$ cat src/rtl/sccb_pkg.sv
// Shared definitions for the SCCB register-init sequencer: FSM states, end marker,
// table entry layout and transaction direction codes.
package sccb_pkg;

    localparam int SCCB_ADDR_W = 8;
    localparam int SCCB_DATA_W = 8;
    localparam int ENTRY_WIDTH = 1 + SCCB_ADDR_W + SCCB_DATA_W;

    localparam logic [7:0] END_ADDR = 8'hFF;
    localparam logic [7:0] END_DATA = 8'hFF;

    localparam logic SCCB_WR = 1'b0;
    localparam logic SCCB_RD = 1'b1;

    typedef enum logic [3:0] {
        IDLE,
        PWRUP,
        FETCH,
        ISSUE_W,
        WAIT_W,
        GAP_W,
        ISSUE_R,
        WAIT_R,
        CHECK,
        GAP_R,
        DONE,
        ERROR
    } seq_state_t;

endpackage

$ cat src/rtl/sccb_cfg_seq_if.sv
// Command/response bundle between the init sequencer (master) and sccb_fsm (slave).
interface sccb_cfg_seq_if #(
    parameter int ADDR_WIDTH = 8,
    parameter int DATA_WIDTH = 8
) ();

    logic                  sccb_valid;
    logic                  sccb_write;
    logic [ADDR_WIDTH-1:0] sccb_addr;
    logic [DATA_WIDTH-1:0] sccb_data;
    logic                  sccb_done;
    logic [DATA_WIDTH-1:0] sccb_rdata;

    modport master (
        output sccb_valid, sccb_write, sccb_addr, sccb_data,
        input  sccb_done, sccb_rdata
    );

    modport slave (
        input  sccb_valid, sccb_write, sccb_addr, sccb_data,
        output sccb_done, sccb_rdata
    );

endinterface

$ cat src/rtl/sccb_cfg_rom.sv
// Constant OV7725 init table: index -> {verify, addr, data}; unused slots hold the end marker.
module sccb_cfg_rom
    import sccb_pkg::*;
#(
    parameter int ADDR_WIDTH = 8,
    parameter int DATA_WIDTH = 8,
    parameter int IDX_WIDTH  = 6
) (
    input  logic [IDX_WIDTH-1:0]  index,
    output logic                  verify,
    output logic [ADDR_WIDTH-1:0] addr,
    output logic [DATA_WIDTH-1:0] data
);

    always_comb begin
        verify = 1'b0;
        addr   = ADDR_WIDTH'(END_ADDR);
        data   = DATA_WIDTH'(END_DATA);
        case (index)
            // Soft reset self-clears, so it cannot be read back.
            IDX_WIDTH'(0): {verify, addr, data} = {1'b0, ADDR_WIDTH'(8'h12), DATA_WIDTH'(8'h80)};
            IDX_WIDTH'(1): {verify, addr, data} = {1'b1, ADDR_WIDTH'(8'h11), DATA_WIDTH'(8'h01)};
            IDX_WIDTH'(2): {verify, addr, data} = {1'b1, ADDR_WIDTH'(8'h0C), DATA_WIDTH'(8'h10)};
            default: ;
        endcase
    end

endmodule

$ cat src/rtl/sccb_cfg_seq.sv
// Camera register-init sequencer: power-up delay, then one SCCB write per table entry,
// with optional read-back verify and bounded retry.
module sccb_cfg_seq
    import sccb_pkg::*;
#(
    parameter int ADDR_WIDTH     = 8,
    parameter int DATA_WIDTH     = 8,
    parameter int IDX_WIDTH      = 6,
    parameter int POWERUP_CYCLES = 20000,
    parameter int GAP_CYCLES     = 4,
    parameter int MAX_RETRY      = 3
) (
    input  logic                 clk,
    input  logic                 rst,
    input  logic                 start,
    output logic                 busy,
    output logic                 cfg_done,
    output logic                 cfg_error,
    output logic [IDX_WIDTH-1:0] err_index,
    sccb_cfg_seq_if.master       bus
);

    localparam int CNT_MAX = (POWERUP_CYCLES > GAP_CYCLES) ? POWERUP_CYCLES : GAP_CYCLES;
    localparam int CNT_W   = $clog2(CNT_MAX + 1);
    localparam int RTY_W   = (MAX_RETRY > 0) ? $clog2(MAX_RETRY + 1) : 1;
    localparam logic [IDX_WIDTH-1:0] IDX_LAST = '1;

    seq_state_t            state;
    logic [CNT_W-1:0]      cnt;
    logic [RTY_W-1:0]      retry;
    logic [IDX_WIDTH-1:0]  index;
    logic                  verify_q;
    logic                  adv_q;
    logic [DATA_WIDTH-1:0] rdata_q;

    logic                  rom_verify;
    logic [ADDR_WIDTH-1:0] rom_addr;
    logic [DATA_WIDTH-1:0] rom_data;

    sccb_cfg_rom #(
        .ADDR_WIDTH (ADDR_WIDTH),
        .DATA_WIDTH (DATA_WIDTH),
        .IDX_WIDTH  (IDX_WIDTH)
    ) u_rom (
        .index  (index),
        .verify (rom_verify),
        .addr   (rom_addr),
        .data   (rom_data)
    );

    always_ff @(posedge clk) begin
        if (rst) begin
            state          <= PWRUP;
            busy           <= 1'b1;
            cfg_done       <= 1'b0;
            cfg_error      <= 1'b0;
            err_index      <= '0;
            bus.sccb_valid <= 1'b0;
            bus.sccb_write <= SCCB_WR;
            bus.sccb_addr  <= '0;
            bus.sccb_data  <= '0;
            index          <= '0;
            retry          <= '0;
            cnt            <= '0;
            verify_q       <= 1'b0;
            adv_q          <= 1'b0;
            rdata_q        <= '0;
        end else begin
            bus.sccb_valid <= 1'b0;
            case (state)
                IDLE, DONE, ERROR: begin
                    if (start) begin
                        state     <= PWRUP;
                        busy      <= 1'b1;
                        cfg_done  <= 1'b0;
                        cfg_error <= 1'b0;
                        index     <= '0;
                        retry     <= '0;
                        cnt       <= '0;
                    end
                end
                PWRUP: begin
                    if (cnt == CNT_W'(POWERUP_CYCLES - 1)) begin
                        cnt   <= '0;
                        state <= FETCH;
                    end else begin
                        cnt <= cnt + 1'b1;
                    end
                end
                FETCH: begin
                    if (rom_addr == ADDR_WIDTH'(END_ADDR) && rom_data == DATA_WIDTH'(END_DATA)) begin
                        state    <= DONE;
                        busy     <= 1'b0;
                        cfg_done <= 1'b1;
                    end else begin
                        bus.sccb_addr  <= rom_addr;
                        bus.sccb_data  <= rom_data;
                        verify_q       <= rom_verify;
                        bus.sccb_write <= SCCB_WR;
                        bus.sccb_valid <= 1'b1;
                        state          <= ISSUE_W;
                    end
                end
                ISSUE_W: state <= WAIT_W;
                WAIT_W: begin
                    if (bus.sccb_done) begin
                        cnt   <= '0;
                        state <= GAP_W;
                    end
                end
                GAP_W: begin
                    if (cnt == CNT_W'(GAP_CYCLES - 1)) begin
                        cnt <= '0;
                        if (verify_q) begin
                            bus.sccb_write <= SCCB_RD;
                            bus.sccb_valid <= 1'b1;
                            state          <= ISSUE_R;
                        end else if (index == IDX_LAST) begin
                            state    <= DONE;
                            busy     <= 1'b0;
                            cfg_done <= 1'b1;
                        end else begin
                            index <= index + 1'b1;
                            retry <= '0;
                            state <= FETCH;
                        end
                    end else begin
                        cnt <= cnt + 1'b1;
                    end
                end
                ISSUE_R: state <= WAIT_R;
                WAIT_R: begin
                    if (bus.sccb_done) begin
                        rdata_q <= bus.sccb_rdata;
                        state   <= CHECK;
                    end
                end
                CHECK: begin
                    cnt <= '0;
                    if (rdata_q == bus.sccb_data) begin
                        adv_q <= 1'b1;
                        retry <= '0;
                        state <= GAP_R;
                    end else if (retry == RTY_W'(MAX_RETRY)) begin
                        err_index <= index;
                        cfg_error <= 1'b1;
                        busy      <= 1'b0;
                        state     <= ERROR;
                    end else begin
                        adv_q <= 1'b0;
                        retry <= retry + 1'b1;
                        state <= GAP_R;
                    end
                end
                GAP_R: begin
                    if (cnt == CNT_W'(GAP_CYCLES - 1)) begin
                        cnt <= '0;
                        if (!adv_q) begin
                            // Verify failed: rewrite the same entry.
                            bus.sccb_write <= SCCB_WR;
                            bus.sccb_valid <= 1'b1;
                            state          <= ISSUE_W;
                        end else if (index == IDX_LAST) begin
                            state    <= DONE;
                            busy     <= 1'b0;
                            cfg_done <= 1'b1;
                        end else begin
                            index <= index + 1'b1;
                            state <= FETCH;
                        end
                    end else begin
                        cnt <= cnt + 1'b1;
                    end
                end
                default: state <= PWRUP;
            endcase
        end
    end

endmodule
$ cat src/flat_wrapper.sv
// flat-port wrapper written by rule: the top's interface ports become plain ports
module sccb_cfg_seq_flat import sccb_pkg::*;
#(
    parameter int ADDR_WIDTH     = 8,
    parameter int DATA_WIDTH     = 8,
    parameter int IDX_WIDTH      = 6,
    parameter int POWERUP_CYCLES = 20000,
    parameter int GAP_CYCLES     = 4,
    parameter int MAX_RETRY      = 3
)
  (clk, rst, start, busy, cfg_done, cfg_error, err_index, bus_sccb_valid, bus_sccb_write, bus_sccb_addr, bus_sccb_data, bus_sccb_done, bus_sccb_rdata);
  sccb_cfg_seq_if #(.ADDR_WIDTH(ADDR_WIDTH), .DATA_WIDTH(DATA_WIDTH)) bus_i ();
  input  logic clk;
  input  logic rst;
  input  logic start;
  output logic busy;
  output logic cfg_done;
  output logic cfg_error;
  output logic [IDX_WIDTH-1:0] err_index;
  output wire logic [$bits(bus_i.sccb_valid)-1:0] bus_sccb_valid;
  output wire logic [$bits(bus_i.sccb_write)-1:0] bus_sccb_write;
  output wire logic [$bits(bus_i.sccb_addr)-1:0] bus_sccb_addr;
  output wire logic [$bits(bus_i.sccb_data)-1:0] bus_sccb_data;
  input wire logic [$bits(bus_i.sccb_done)-1:0] bus_sccb_done;
  input wire logic [$bits(bus_i.sccb_rdata)-1:0] bus_sccb_rdata;
  assign bus_sccb_valid = bus_i.sccb_valid;
  assign bus_sccb_write = bus_i.sccb_write;
  assign bus_sccb_addr = bus_i.sccb_addr;
  assign bus_sccb_data = bus_i.sccb_data;
  assign bus_i.sccb_done = bus_sccb_done;
  assign bus_i.sccb_rdata = bus_sccb_rdata;
  sccb_cfg_seq #(.ADDR_WIDTH(ADDR_WIDTH), .DATA_WIDTH(DATA_WIDTH), .IDX_WIDTH(IDX_WIDTH), .POWERUP_CYCLES(POWERUP_CYCLES), .GAP_CYCLES(GAP_CYCLES), .MAX_RETRY(MAX_RETRY)) u_core (.clk(clk), .rst(rst), .start(start), .busy(busy), .cfg_done(cfg_done), .cfg_error(cfg_error), .err_index(err_index), .bus(bus_i));
endmodule
$ cat config.mk
export PLATFORM = asap7
export DESIGN_NAME = sccb_cfg_seq_flat
export DESIGN_NICKNAME = d
export VERILOG_FILES = /design/src/rtl/sccb_pkg.sv /design/src/rtl/sccb_cfg_seq_if.sv /design/src/rtl/sccb_cfg_rom.sv /design/src/rtl/sccb_cfg_seq.sv /design/src/flat_wrapper.sv
export SDC_FILE = /design/constraint.sdc
export NUM_CORES = 1
export LEC_CHECK = 0
export BUFFER_PORTS_ARGS = -buffer_cell BUFx4_ASAP7_75t_R
export CAP_MARGIN = 20
export CORE_UTILIZATION = 60
export CORNER = BC
export CTS_BUF_LIST = BUFx8_ASAP7_75t_R
export DETAILED_ROUTE_END_ITERATION = 16
export PLACE_DENSITY = 0.82
export RECOVER_POWER = 100
export SYNTH_ARGS = -nofsm -noshare
export SYNTH_HDL_FRONTEND = slang
export SYNTH_HIERARCHICAL = 1
export SYNTH_MINIMUM_KEEP_SIZE = 0
export SYNTH_SLANG_ARGS = --single-unit
$ cat constraint.sdc
# times in ps, capacitances in fF
create_clock -name clk -period 349 [get_ports clk]
set_clock_uncertainty 20 [all_clocks]
set_input_delay 34.9 -clock clk [delete_from_list [all_inputs] [get_ports clk]]
set_output_delay 34.9 -clock clk [all_outputs]
set_load 5 [all_outputs]
==> out/metrics.yaml, run 1 <==
timing.rr.end: "u_core/bus.sccb_addr[6]"
synth_fp_nets: 429
fin_cells: 518
max_freq_ghz: 3.15
cp_top_family: "simple AND/OR/NAND/NOR gates"
post-dp-hpwl_um: 677
report.final.hold_viol_count: 0
dpl-instance-area_um2: 55.9
finalCriticalPeriod_ps: 317
finalSetupViolCount: 0
path_depth: 9
path_class: "flip-flop to flip-flop"
layout_commonest_cell: "DFFHQNx1"
n_antenna_cell: 0
rsz0062_at_grt: "no"
clk_pin_slew_ps: 12
cp.required_ps: 361
crit_start: "u_core/index[3]"
post-place-ws_ps: 40.8
wl_per_cell_um: 1.85
reg2reg_from: "u_core/index[3]"
whs_path_depth: 3
tritoncts: "done"
overflow: 0
cts.sinks: 64
grt_pass1_wl_um: 1570
critical_path.cell_chain: "INVx1, OR4x1, AO21x1, AND4x1, AND5x1, NAND2x1, NAND2x1, BUFx2, OA211x2"
rrSetupSlack_ps: 32
io_pins: 39
arrival_ps: 329
slew_violations: 0
slew_headroom_pct: 69.8
grt_pass1_vias: 3457
synth.avg_cell_area_um2: 0.126
hold_ws_ps: 7.45
dp_cells: 493
cp_common_cell: "NAND2x1"
syn_area_um2: 52.4
syn_to_final_growth_pct: 12.1
synth_seq_cells: 64
worst-path-buf-inv: 2
port_buffers: 38
status: "finished, final reports clean"
critPathMaxFanout: 16
die_w_um: 11.3
crit_slowest_cell: "DFFHQNx1"
wl_um: 957
syn_inst: 417
firstDrtPassIters: 3
grt_max_degree: 24
drt-initial-drc-count: 96
die-height_um: 11.3
fin_ws_ps: 31.7
mostFrequentLayoutCells: "DFFHQNx1 (64), INVx1 (48), BUFx4 (38), OA211x2 (36), NAND2x1 (32)"
end_kind: "flip-flop"
r2r_cells: 9
drv_cap: 0
vias: 3745
finalCritPeriodShare_pct: 90.9
final_layout_size_suffix_gt1_share_pct: 38.0
slowest_delay_ps: 47
ant_nets: 0
post_cts_resize_count: 0
yosysWarnings: 34
htreeDepth: 3
drc: 0
coreArea_um2: 85.3
peakVddDrop_v: 0.00460
rows: 34
finalInstanceArea_um2: 58.8
cts.path.max_buffers: 2
cts-buffers-inserted: 9
fin_nets: 457
power_leakage_nw: 40.3
tightest_slew_ps: 96.5
ys_types: 41
vias_per_cell: 7.23
die_area_um2: 129
grtUsageTotal_pct: 9.47
clk-insertion-delay-late_ps: 41
powerDensity_nw_per_um2: 18600
cp-endpoint: "u_core/bus.sccb_addr[6]"
place_congestion: 0.556
start_util_pct: 61.5
setup_tns_ps: 0
cts-root-buf: "BUFx8"
start_kind: "flip-flop"
hold_class: "primary input to flip-flop"
yosysSeqAreaShare_pct: 35.6
## per-stage QoR
stage	util [%]	total power, mW
4_1_cts	68.9	1.09
6_report	69.0	1.10
5_1_grt	69.0	1.13
2_1_floorplan	-	0.803
3_3_place_gp	65.6	0.835
3_5_place_dp	65.6	0.839
## logic make-up (layout without fill, tap and decap cells)
group / Yosys count / in the layout / synth area share, %
compound gates: 104 / 104 / 23.0
simple gates: 146 / 146 / 26.6
flops: 64 / 64 / 35.6
xor+xnor: 15 / 15 / 4.59
buf+inv: 88 / 121 / 10.1
## worst register-to-register path, stage delays in order, from the launching register on
cell,delay (ps)
DFFHQNx1,47
INVx1,16
OR4x1,26
AO21x1,42
AND4x1,32
AND5x1,33
NAND2x1,10
NAND2x1,28
BUFx2,31
OA211x2,23
## layout make-up
class	count	area, um2
Multi-Input combinational cell	265	28.4
Clock buffer	10	1.75
Fill cell	454	26.5
Timing Repair Buffer	56	5.28
Clock inverter	6	0.525
Inverter	49	2.16
Sequential cell	64	18.7
Tap cell	68	1.98
## registers in the layout, indices dropped and copies added, names as in the netlist
| name | flops |
|---|---|
| u_core/retry | 2 |
| u_core/state | 4 |
| u_core/rdata_q | 8 |
| u_core/bus.sccb_data | 8 |
| u_core/index | 6 |
| u_core/bus.sccb_addr | 8 |
| u_core/cnt | 15 |
| u_core/err_index | 6 |
| u_core/busy | 1 |
| u_core/verify_q | 1 |
| u_core/bus.sccb_write | 1 |
| u_core/cfg_error | 1 |
| u_core/bus.sccb_valid | 1 |
| u_core/adv_q | 1 |
| u_core/cfg_done | 1 |
## Yosys cell counts
library cell / count / share of area, %
AND2x2: 12 / 2.0
OR3x2: 1 / 0.19
AO222x2: 1 / 0.33
AO31x2: 1 / 0.44
OA211x2: 36 / 8.0
AND3x1: 23 / 3.8
OA31x2: 3 / 1.3
NOR3x1: 1 / 0.31
INVx1: 48 / 4.0
OA21x2: 12 / 2.3
OR5x1: 5 / 1.1
OR3x1: 14 / 2.3
AND5x1: 4 / 0.89
OR4x2: 1 / 0.22
INVx2: 1 / 0.11
AOI21x1: 5 / 1.1
AND4x2: 3 / 0.67
AND5x2: 1 / 0.56
AND4x1: 11 / 2.1
BUFx4f: 1 / 0.22
OR2x4: 3 / 0.67
OR3x4: 1 / 0.25
BUFx6f: 3 / 0.83
OR4x1: 11 / 2.1
OAI22x1: 1 / 0.28
AOI221x1: 1 / 0.39
OA221x2: 1 / 0.44
BUFx3: 4 / 0.67
NAND3x1: 1 / 0.31
BUFx2: 31 / 4.3
OAI21x1: 9 / 2.0
XNOR2x2: 2 / 0.61
NOR2x1: 14 / 2.3
AO221x1: 1 / 0.28
AOI211x1: 3 / 1.0
DFFHQNx1: 64 / 36
AO32x1: 3 / 0.67
AO21x1: 27 / 4.5
OR2x2: 8 / 1.3
XOR2x2: 13 / 4.0
NAND2x1: 32 / 5.3
## routing by layer
layer / track usage (%) / vias up / wire length, um
M6: 0 / 0 / 0
M1: - / 1508 / -
M3: 19.3 / 173 / 489
M2: 21.1 / 2033 / 368
M4: 2.31 / 31 / 71
M7: 0 / - / 0
M5: 3.40 / 0 / 28
## repair_timing
action | CTS | global route
hold buffers | 7 | 2
endpoints found under the hold margin | 13 | 2
setup buffers | 0 | 0
## power by group
group          total [mW]  internal, mW  switching [mW]
combinational       0.474         0.222           0.252
clock               0.260         0.140           0.120
sequential          0.362         0.330          0.0323
## worst min path at each step
stage,startpoint,endpoint,slack [ps]
6_report,rst,u_core/cfg_error,7
5_1_grt,rst,u_core/cfg_error,7
4_1_cts,bus_sccb_rdata[3],u_core/rdata_q[3],0.4
3_5_place_dp,u_core/busy,u_core/busy,15
3_3_place_gp,u_core/busy,u_core/busy,15
2_1_floorplan,u_core/busy,u_core/busy,14
No activity file was read; power rests on OpenSTA's default activity.
==> inputs of run 2 (changes only) <==
--- a/config.mk
+++ b/config.mk
@@ -11,6 +11,7 @@
 export CORNER = BC
 export CTS_BUF_LIST = BUFx8_ASAP7_75t_R
 export DETAILED_ROUTE_END_ITERATION = 16
+export GPL_TIMING_DRIVEN = 0
 export PLACE_DENSITY = 0.82
 export RECOVER_POWER = 100
 export SYNTH_ARGS = -nofsm -noshare
==> out/metrics.yaml, run 2 (synthesis gave the netlist of run 1 again) <==
status: "finished, final reports clean"  # unchanged
wl_um: 1010  # was 957 um
mostFrequentLayoutCells: "DFFHQNx1 (64), INVx1 (48), BUFx2 (46), BUFx4 (38), OA211x2 (36)"  # was DFFHQNx1 (64), INVx1 (48), BUFx4 (38), OA211x2 (36), NAND2x1 (32)
slew_headroom_pct: 82.3  # was 69.8%
drc: 0  # unchanged
report.final.hold_viol_count: 0  # unchanged
port_buffers: 38  # unchanged
cts.sinks: 64  # unchanged
vias_per_cell: 7.16  # was 7.23
ant_nets: 0  # unchanged
n_fill_cell: 438  # was 454
cts.path.max_buffers: 2  # unchanged
postCtsSetupBuffers: 0  # unchanged
cts-root-buf: "BUFx8"  # unchanged
htreeDepth: 3  # unchanged
place_congestion: 0.570  # was 0.556
largest_reg_flops: 15  # unchanged
slew_violations: 0  # unchanged
end_kind: "flip-flop"  # unchanged
die_w_um: 11.3  # unchanged
start_kind: "flip-flop"  # unchanged
drv_cap: 0  # unchanged
hp-start: "rst"  # unchanged
drt-initial-drc-count: 86  # was 96
post-dp-hpwl_um: 746  # was 677 um
final_util_pct: 71.2  # was 69.0%
overflow: 0  # unchanged
io_pins: 39  # unchanged
grt_max_degree: 13  # was 24
crit_start: "u_core/index[3]"  # unchanged
n_antenna_cell: 0  # unchanged
firstDrtPassIters: 4  # was 3
grt_pass1_wl_um: 1650  # was 1570 um
syn_to_final_growth_pct: 15.7  # was 12.1%
die-height_um: 11.3  # unchanged
finalCritPeriodShare_pct: 95.4  # was 90.9%
grtUsageTotal_pct: 10.0  # was 9.47%
clk_pin_slew_ps: 12  # about the same
path_class: "flip-flop to flip-flop"  # unchanged
post_cts_resize_count: 0  # unchanged
wl_per_cell_um: 1.84  # was 1.85 um
critPathMaxFanout: 10  # was 16
finalCriticalPeriod_ps: 333  # was 317 ps
grt_pass1_vias: 3680  # was 3457
power_leakage_nw: 42.1  # was 40.3 nW
rows: 34  # unchanged
coreArea_um2: 85.3  # unchanged
rsz0062_at_grt: "no"  # unchanged
tritoncts: "done"  # unchanged
arrival_ps: 345  # was 329 ps
max_freq_ghz: 3.00  # was 3.15 GHz
vias: 3918  # was 3745
tightest_slew_ps: 56.7  # was 96.5 ps
clk-insertion-delay-late_ps: 40  # was 41 ps
fin_nets: 486  # was 457
die_area_um2: 129  # unchanged
final_layout_size_suffix_gt1_share_pct: 41.5  # was 38.0%
setup_tns_ps: 0  # unchanged
finalSetupViolCount: 0  # unchanged
max_flop_register: "u_core/cnt"  # unchanged
powerDensity_nw_per_um2: 18400  # was 18600 nW/um2
hold_class: "primary input to flip-flop"  # unchanged
peakVddDrop_v: 0.00530  # was 0.00460 V
cts-buffers-inserted: 9  # unchanged
cp.required_ps: 361  # about the same
layout_commonest_cell: "DFFHQNx1"  # unchanged
start_util_pct: 61.5  # unchanged
reg2reg_from: "u_core/index[3]"  # unchanged
[run 2: cell types whose count changed in the layout (fill, tap and decap cells not counted), sizes merged]
cell  previous run  this run
BUF             66        95
[run 2: timing repair]
action,4_1_cts,5_1_grt
hold endpoints to repair,3,5
endpoints found under the setup margin,0,0
hold buffers,3,5
[run 2: worst paths after layout]
check | to | slack (ps) | depth (start not counted)
worst max-delay path | u_core/cfg_done | 16 | 11
worst min-delay path | u_core/index[3] | 9 | 4
worst max register to register | u_core/cfg_done | 16 | 11
worst min register to register | u_core/busy | 15 | 1
[run 2: final cells by class]
class	instances	area, um2	area share [%]
Clock inverter	6	0.525	0.865
Multi-Input combinational cell	265	28.3	46.6
Sequential cell	64	18.7	30.7
Buffer	39	2.89	4.76
Clock buffer	10	1.75	2.88
Timing Repair Buffer	46	4.46	7.35
Inverter	49	2.16	3.56
Tap cell	68	1.98	3.27
[run 2: worst max-delay path, stage by stage, from the launching register on]
cell and delay (ps):
DFFHQNx1 47, INVx1 17, OR4x1 28, AO21x1 31, BUFx2 21, AND4x1 23, AND5x1 34, NAND2x1 21
NAND2x1 15, BUFx2 26, AND4x1 27, AO21x1 13
[run 2: where the power goes]
group	switching [mW]	total (mW)	internal (mW)
Combinational	0.269	0.506	0.237
Sequential	0.0203	0.350	0.330
Clock	0.118	0.258	0.140
[run 2: metal layers]
layer | wire, um | global-route usage, % | vias to the layer above | part of all wire (%)
M1 | - | - | 1566 | -
M6 | 0 | 0 | 0 | 0
M7 | 0 | 0 | - | 0
M3 | 517 | 20.9 | 251 | 51
M4 | 103 | 2.28 | 29 | 10
M2 | 361 | 22.4 | 2072 | 36
M5 | 25 | 3.06 | 0 | 2.5
[run 2: per-stage QoR]
step                total power [mW]  setup WS [ps]  cell area [um2]  std cells  hold WS, ps
global route                    1.15           9.58             60.7        547         7.65
detailed placement             0.871           25.6             58.3        523         15.5
global placement               0.868           26.4             58.3        523         15.1
floorplan                      0.803           48.8             52.4        417         14.1
finish                          1.11           16.0             60.7        547         9.41
CTS                             1.12           28.7             60.8        542       0.0419
==> inputs of run 3 (changes only) <==
--- a/config.mk
+++ b/config.mk
@@ -5,14 +5,15 @@
 export SDC_FILE = /design/constraint.sdc
 export NUM_CORES = 1
 export LEC_CHECK = 0
-export BUFFER_PORTS_ARGS = -buffer_cell BUFx4_ASAP7_75t_R
 export CAP_MARGIN = 20
 export CORE_UTILIZATION = 60
 export CORNER = BC
 export CTS_BUF_LIST = BUFx8_ASAP7_75t_R
 export DETAILED_ROUTE_END_ITERATION = 16
+export DONT_BUFFER_PORTS = 1
 export GPL_TIMING_DRIVEN = 0
-export PLACE_DENSITY = 0.82
+export MAX_ROUTING_LAYER = M5
+export PLACE_DENSITY = 0.78
 export RECOVER_POWER = 100
 export SYNTH_ARGS = -nofsm -noshare
 export SYNTH_HDL_FRONTEND = slang
==> out/metrics.yaml, run 3 (synthesis gave the netlist of run 1 again) <==
status: "finished, final reports clean"  # unchanged
final_layout_size_suffix_gt1_share_pct: 37.6  # was 41.5%
mostFrequentLayoutCells: "DFFHQNx1 (64), BUFx2 (54), INVx1 (49), OA211x2 (36), NAND2x1 (32)"  # was DFFHQNx1 (64), INVx1 (48), BUFx2 (46), BUFx4 (38), OA211x2 (36)
vias: 3719  # was 3918
grt_pass1_wl_um: 1560  # was 1650 um
max_freq_ghz: 3.04  # was 3.00 GHz
hold_class: "primary input to flip-flop"  # unchanged
ant_nets: 0  # unchanged
report.final.hold_viol_count: 0  # unchanged
place_congestion: 0.602  # was 0.570
critPathMaxFanout: 10  # unchanged
grt_max_degree: 12  # was 13
fin_nets: 457  # was 486
cts.sinks: 64  # unchanged
n_fill_cell: 479  # was 438
wl_um: 979  # was 1010 um
coreArea_um2: 85.3  # unchanged
n_antenna_cell: 0  # unchanged
vias_per_cell: 7.18  # was 7.16
powerDensity_nw_per_um2: 18800  # was 18400 nW/um2
total_power_mw: 1.08  # was 1.11 mW
cts.path.max_buffers: 2  # unchanged
largest_reg_flops: 15  # unchanged
htreeDepth: 3  # unchanged
start_util_pct: 61.5  # unchanged
slew_violations: 0  # unchanged
tritoncts: "done"  # unchanged
drv_cap: 0  # unchanged
peakVddDrop_v: 0.00424  # was 0.00530 V
drc: 0  # unchanged
firstDrtPassIters: 4  # unchanged
die_w_um: 11.3  # unchanged
slowest_delay_ps: 47  # about the same
arrival_ps: 341  # was 345 ps
critical_path.cell_chain: "INVx1, OR4x1, AO21x1, BUFx2, AND4x1, AND5x1, NAND2x1, NAND2x1, BUFx2, AND4x1, AO21x1"  # unchanged
wl_m4_um: 93  # was 103 um
tightest_slew_ps: 59.7  # was 56.7 ps
post_cts_resize_count: 0  # unchanged
clk-insertion-delay-late_ps: 40  # about the same
die_area_um2: 129  # unchanged
setup_tns_ps: 0  # unchanged
layout_commonest_cell: "DFFHQNx1"  # unchanged
start_kind: "flip-flop"  # unchanged
wl_per_cell_um: 1.89  # was 1.84 um
wl_m3_um: 471  # was 517 um
syn_to_final_growth_pct: 9.54  # was 15.7%
final_util_pct: 67.4  # was 71.2%
overflow: 0  # unchanged
rsz0062_at_grt: "no"  # unchanged
crit_slowest_cell: "DFFHQNx1"  # unchanged
finalCriticalPeriod_ps: 329  # was 333 ps
cts-buffers-inserted: 9  # unchanged
grt_pass1_vias: 3371  # was 3680
finalCritPeriodShare_pct: 94.1  # was 95.4%
hold_ws_ps: 2.70  # was 9.41 ps
postCtsSetupBuffers: 0  # unchanged
finalSetupViolCount: 0  # unchanged
max_flop_register: "u_core/cnt"  # unchanged
drt-initial-drc-count: 126  # was 86
io_pins: 39  # unchanged
clk_pin_slew_ps: 11  # was 12 ps
wl_m2_um: 394  # was 361 um
cts-root-buf: "BUFx8"  # unchanged
path_class: "flip-flop to flip-flop"  # unchanged
port_buffers: 0  # was 38
cp.required_ps: 361  # about the same
die-height_um: 11.3  # unchanged
rows: 34  # unchanged
slew_headroom_pct: 81.4  # was 82.3%
power_leakage_nw: 39.1  # was 42.1 nW
end_kind: "flip-flop"  # unchanged
grtUsageTotal_pct: 12.5  # was 10.0%
post-dp-hpwl_um: 725  # was 746 um
[run 3: repair_timing]
item                                    4_1_cts  5_1_grt
endpoints found under the setup margin        0        0
hold buffers                                 17        0
hold endpoints to repair                     14        0
[run 3: area by class of cell]
cell class / count / area [um2] / area share (%)
flip-flops and latches: 64 / 18.7 / 32.5
repair buffers: 17 / 1.24 / 2.16
plain buffers: 39 / 2.96 / 5.15
clock buffers: 10 / 1.75 / 3.05
inverters: 49 / 2.16 / 3.76
well taps: 68 / 1.98 / 3.45
clock inverters: 6 / 0.423 / 0.736
multi-input cells: 265 / 28.3 / 49.2
[run 3: per-layer routing]
| layer | share of wire, % | GRT usage (%) | up-vias |
|---|---|---|---|
| M1 | - | - | 1508 |
| M2 | 40 | 22.2 | 2014 |
| M3 | 48 | 19.1 | 175 |
| M4 | 9.5 | 3.21 | 22 |
| M5 | 2.0 | 2.20 | 0 |
| M6 | 0 | - | 0 |
| M7 | 0 | - | - |
[run 3: power by group]
part / switching, mW / internal (mW)
registers: 0.0199 / 0.330
clock network: 0.111 / 0.137
logic: 0.264 / 0.216
[run 3: path summary, 6_finish.rpt]
check | start | end | slack [ps] | depth (start not counted)
worst min register to register | u_core/busy | u_core/busy | 16 | 1
worst max-delay path | u_core/index[3] | u_core/cfg_done | 20 | 11
worst max register to register | u_core/index[3] | u_core/cfg_done | 20 | 11
worst min-delay path | rst | u_core/index[1] | 3 | 3
[run 3: through the flow]
step,instance area (um2),worst slack (ps),std cells
after global placement,54.4,28.5,485
after detailed placement,54.4,25.3,485
after global routing,57.4,12.4,518
after floorplan,52.4,48.8,417
final,57.4,20.4,518
after CTS,57.8,30.2,518
[run 3: worst max-delay path, delay by kind of cell, from the launching register on]
| family | cells | cell delay, ps |
|---|---|---|
| AO/OA/AOI/OAI | 2 | 42 |
| AND/OR/NAND/NOR | 6 | 145 |
| flip-flops | 1 | 47 |
| buffers and inverters | 3 | 62 |
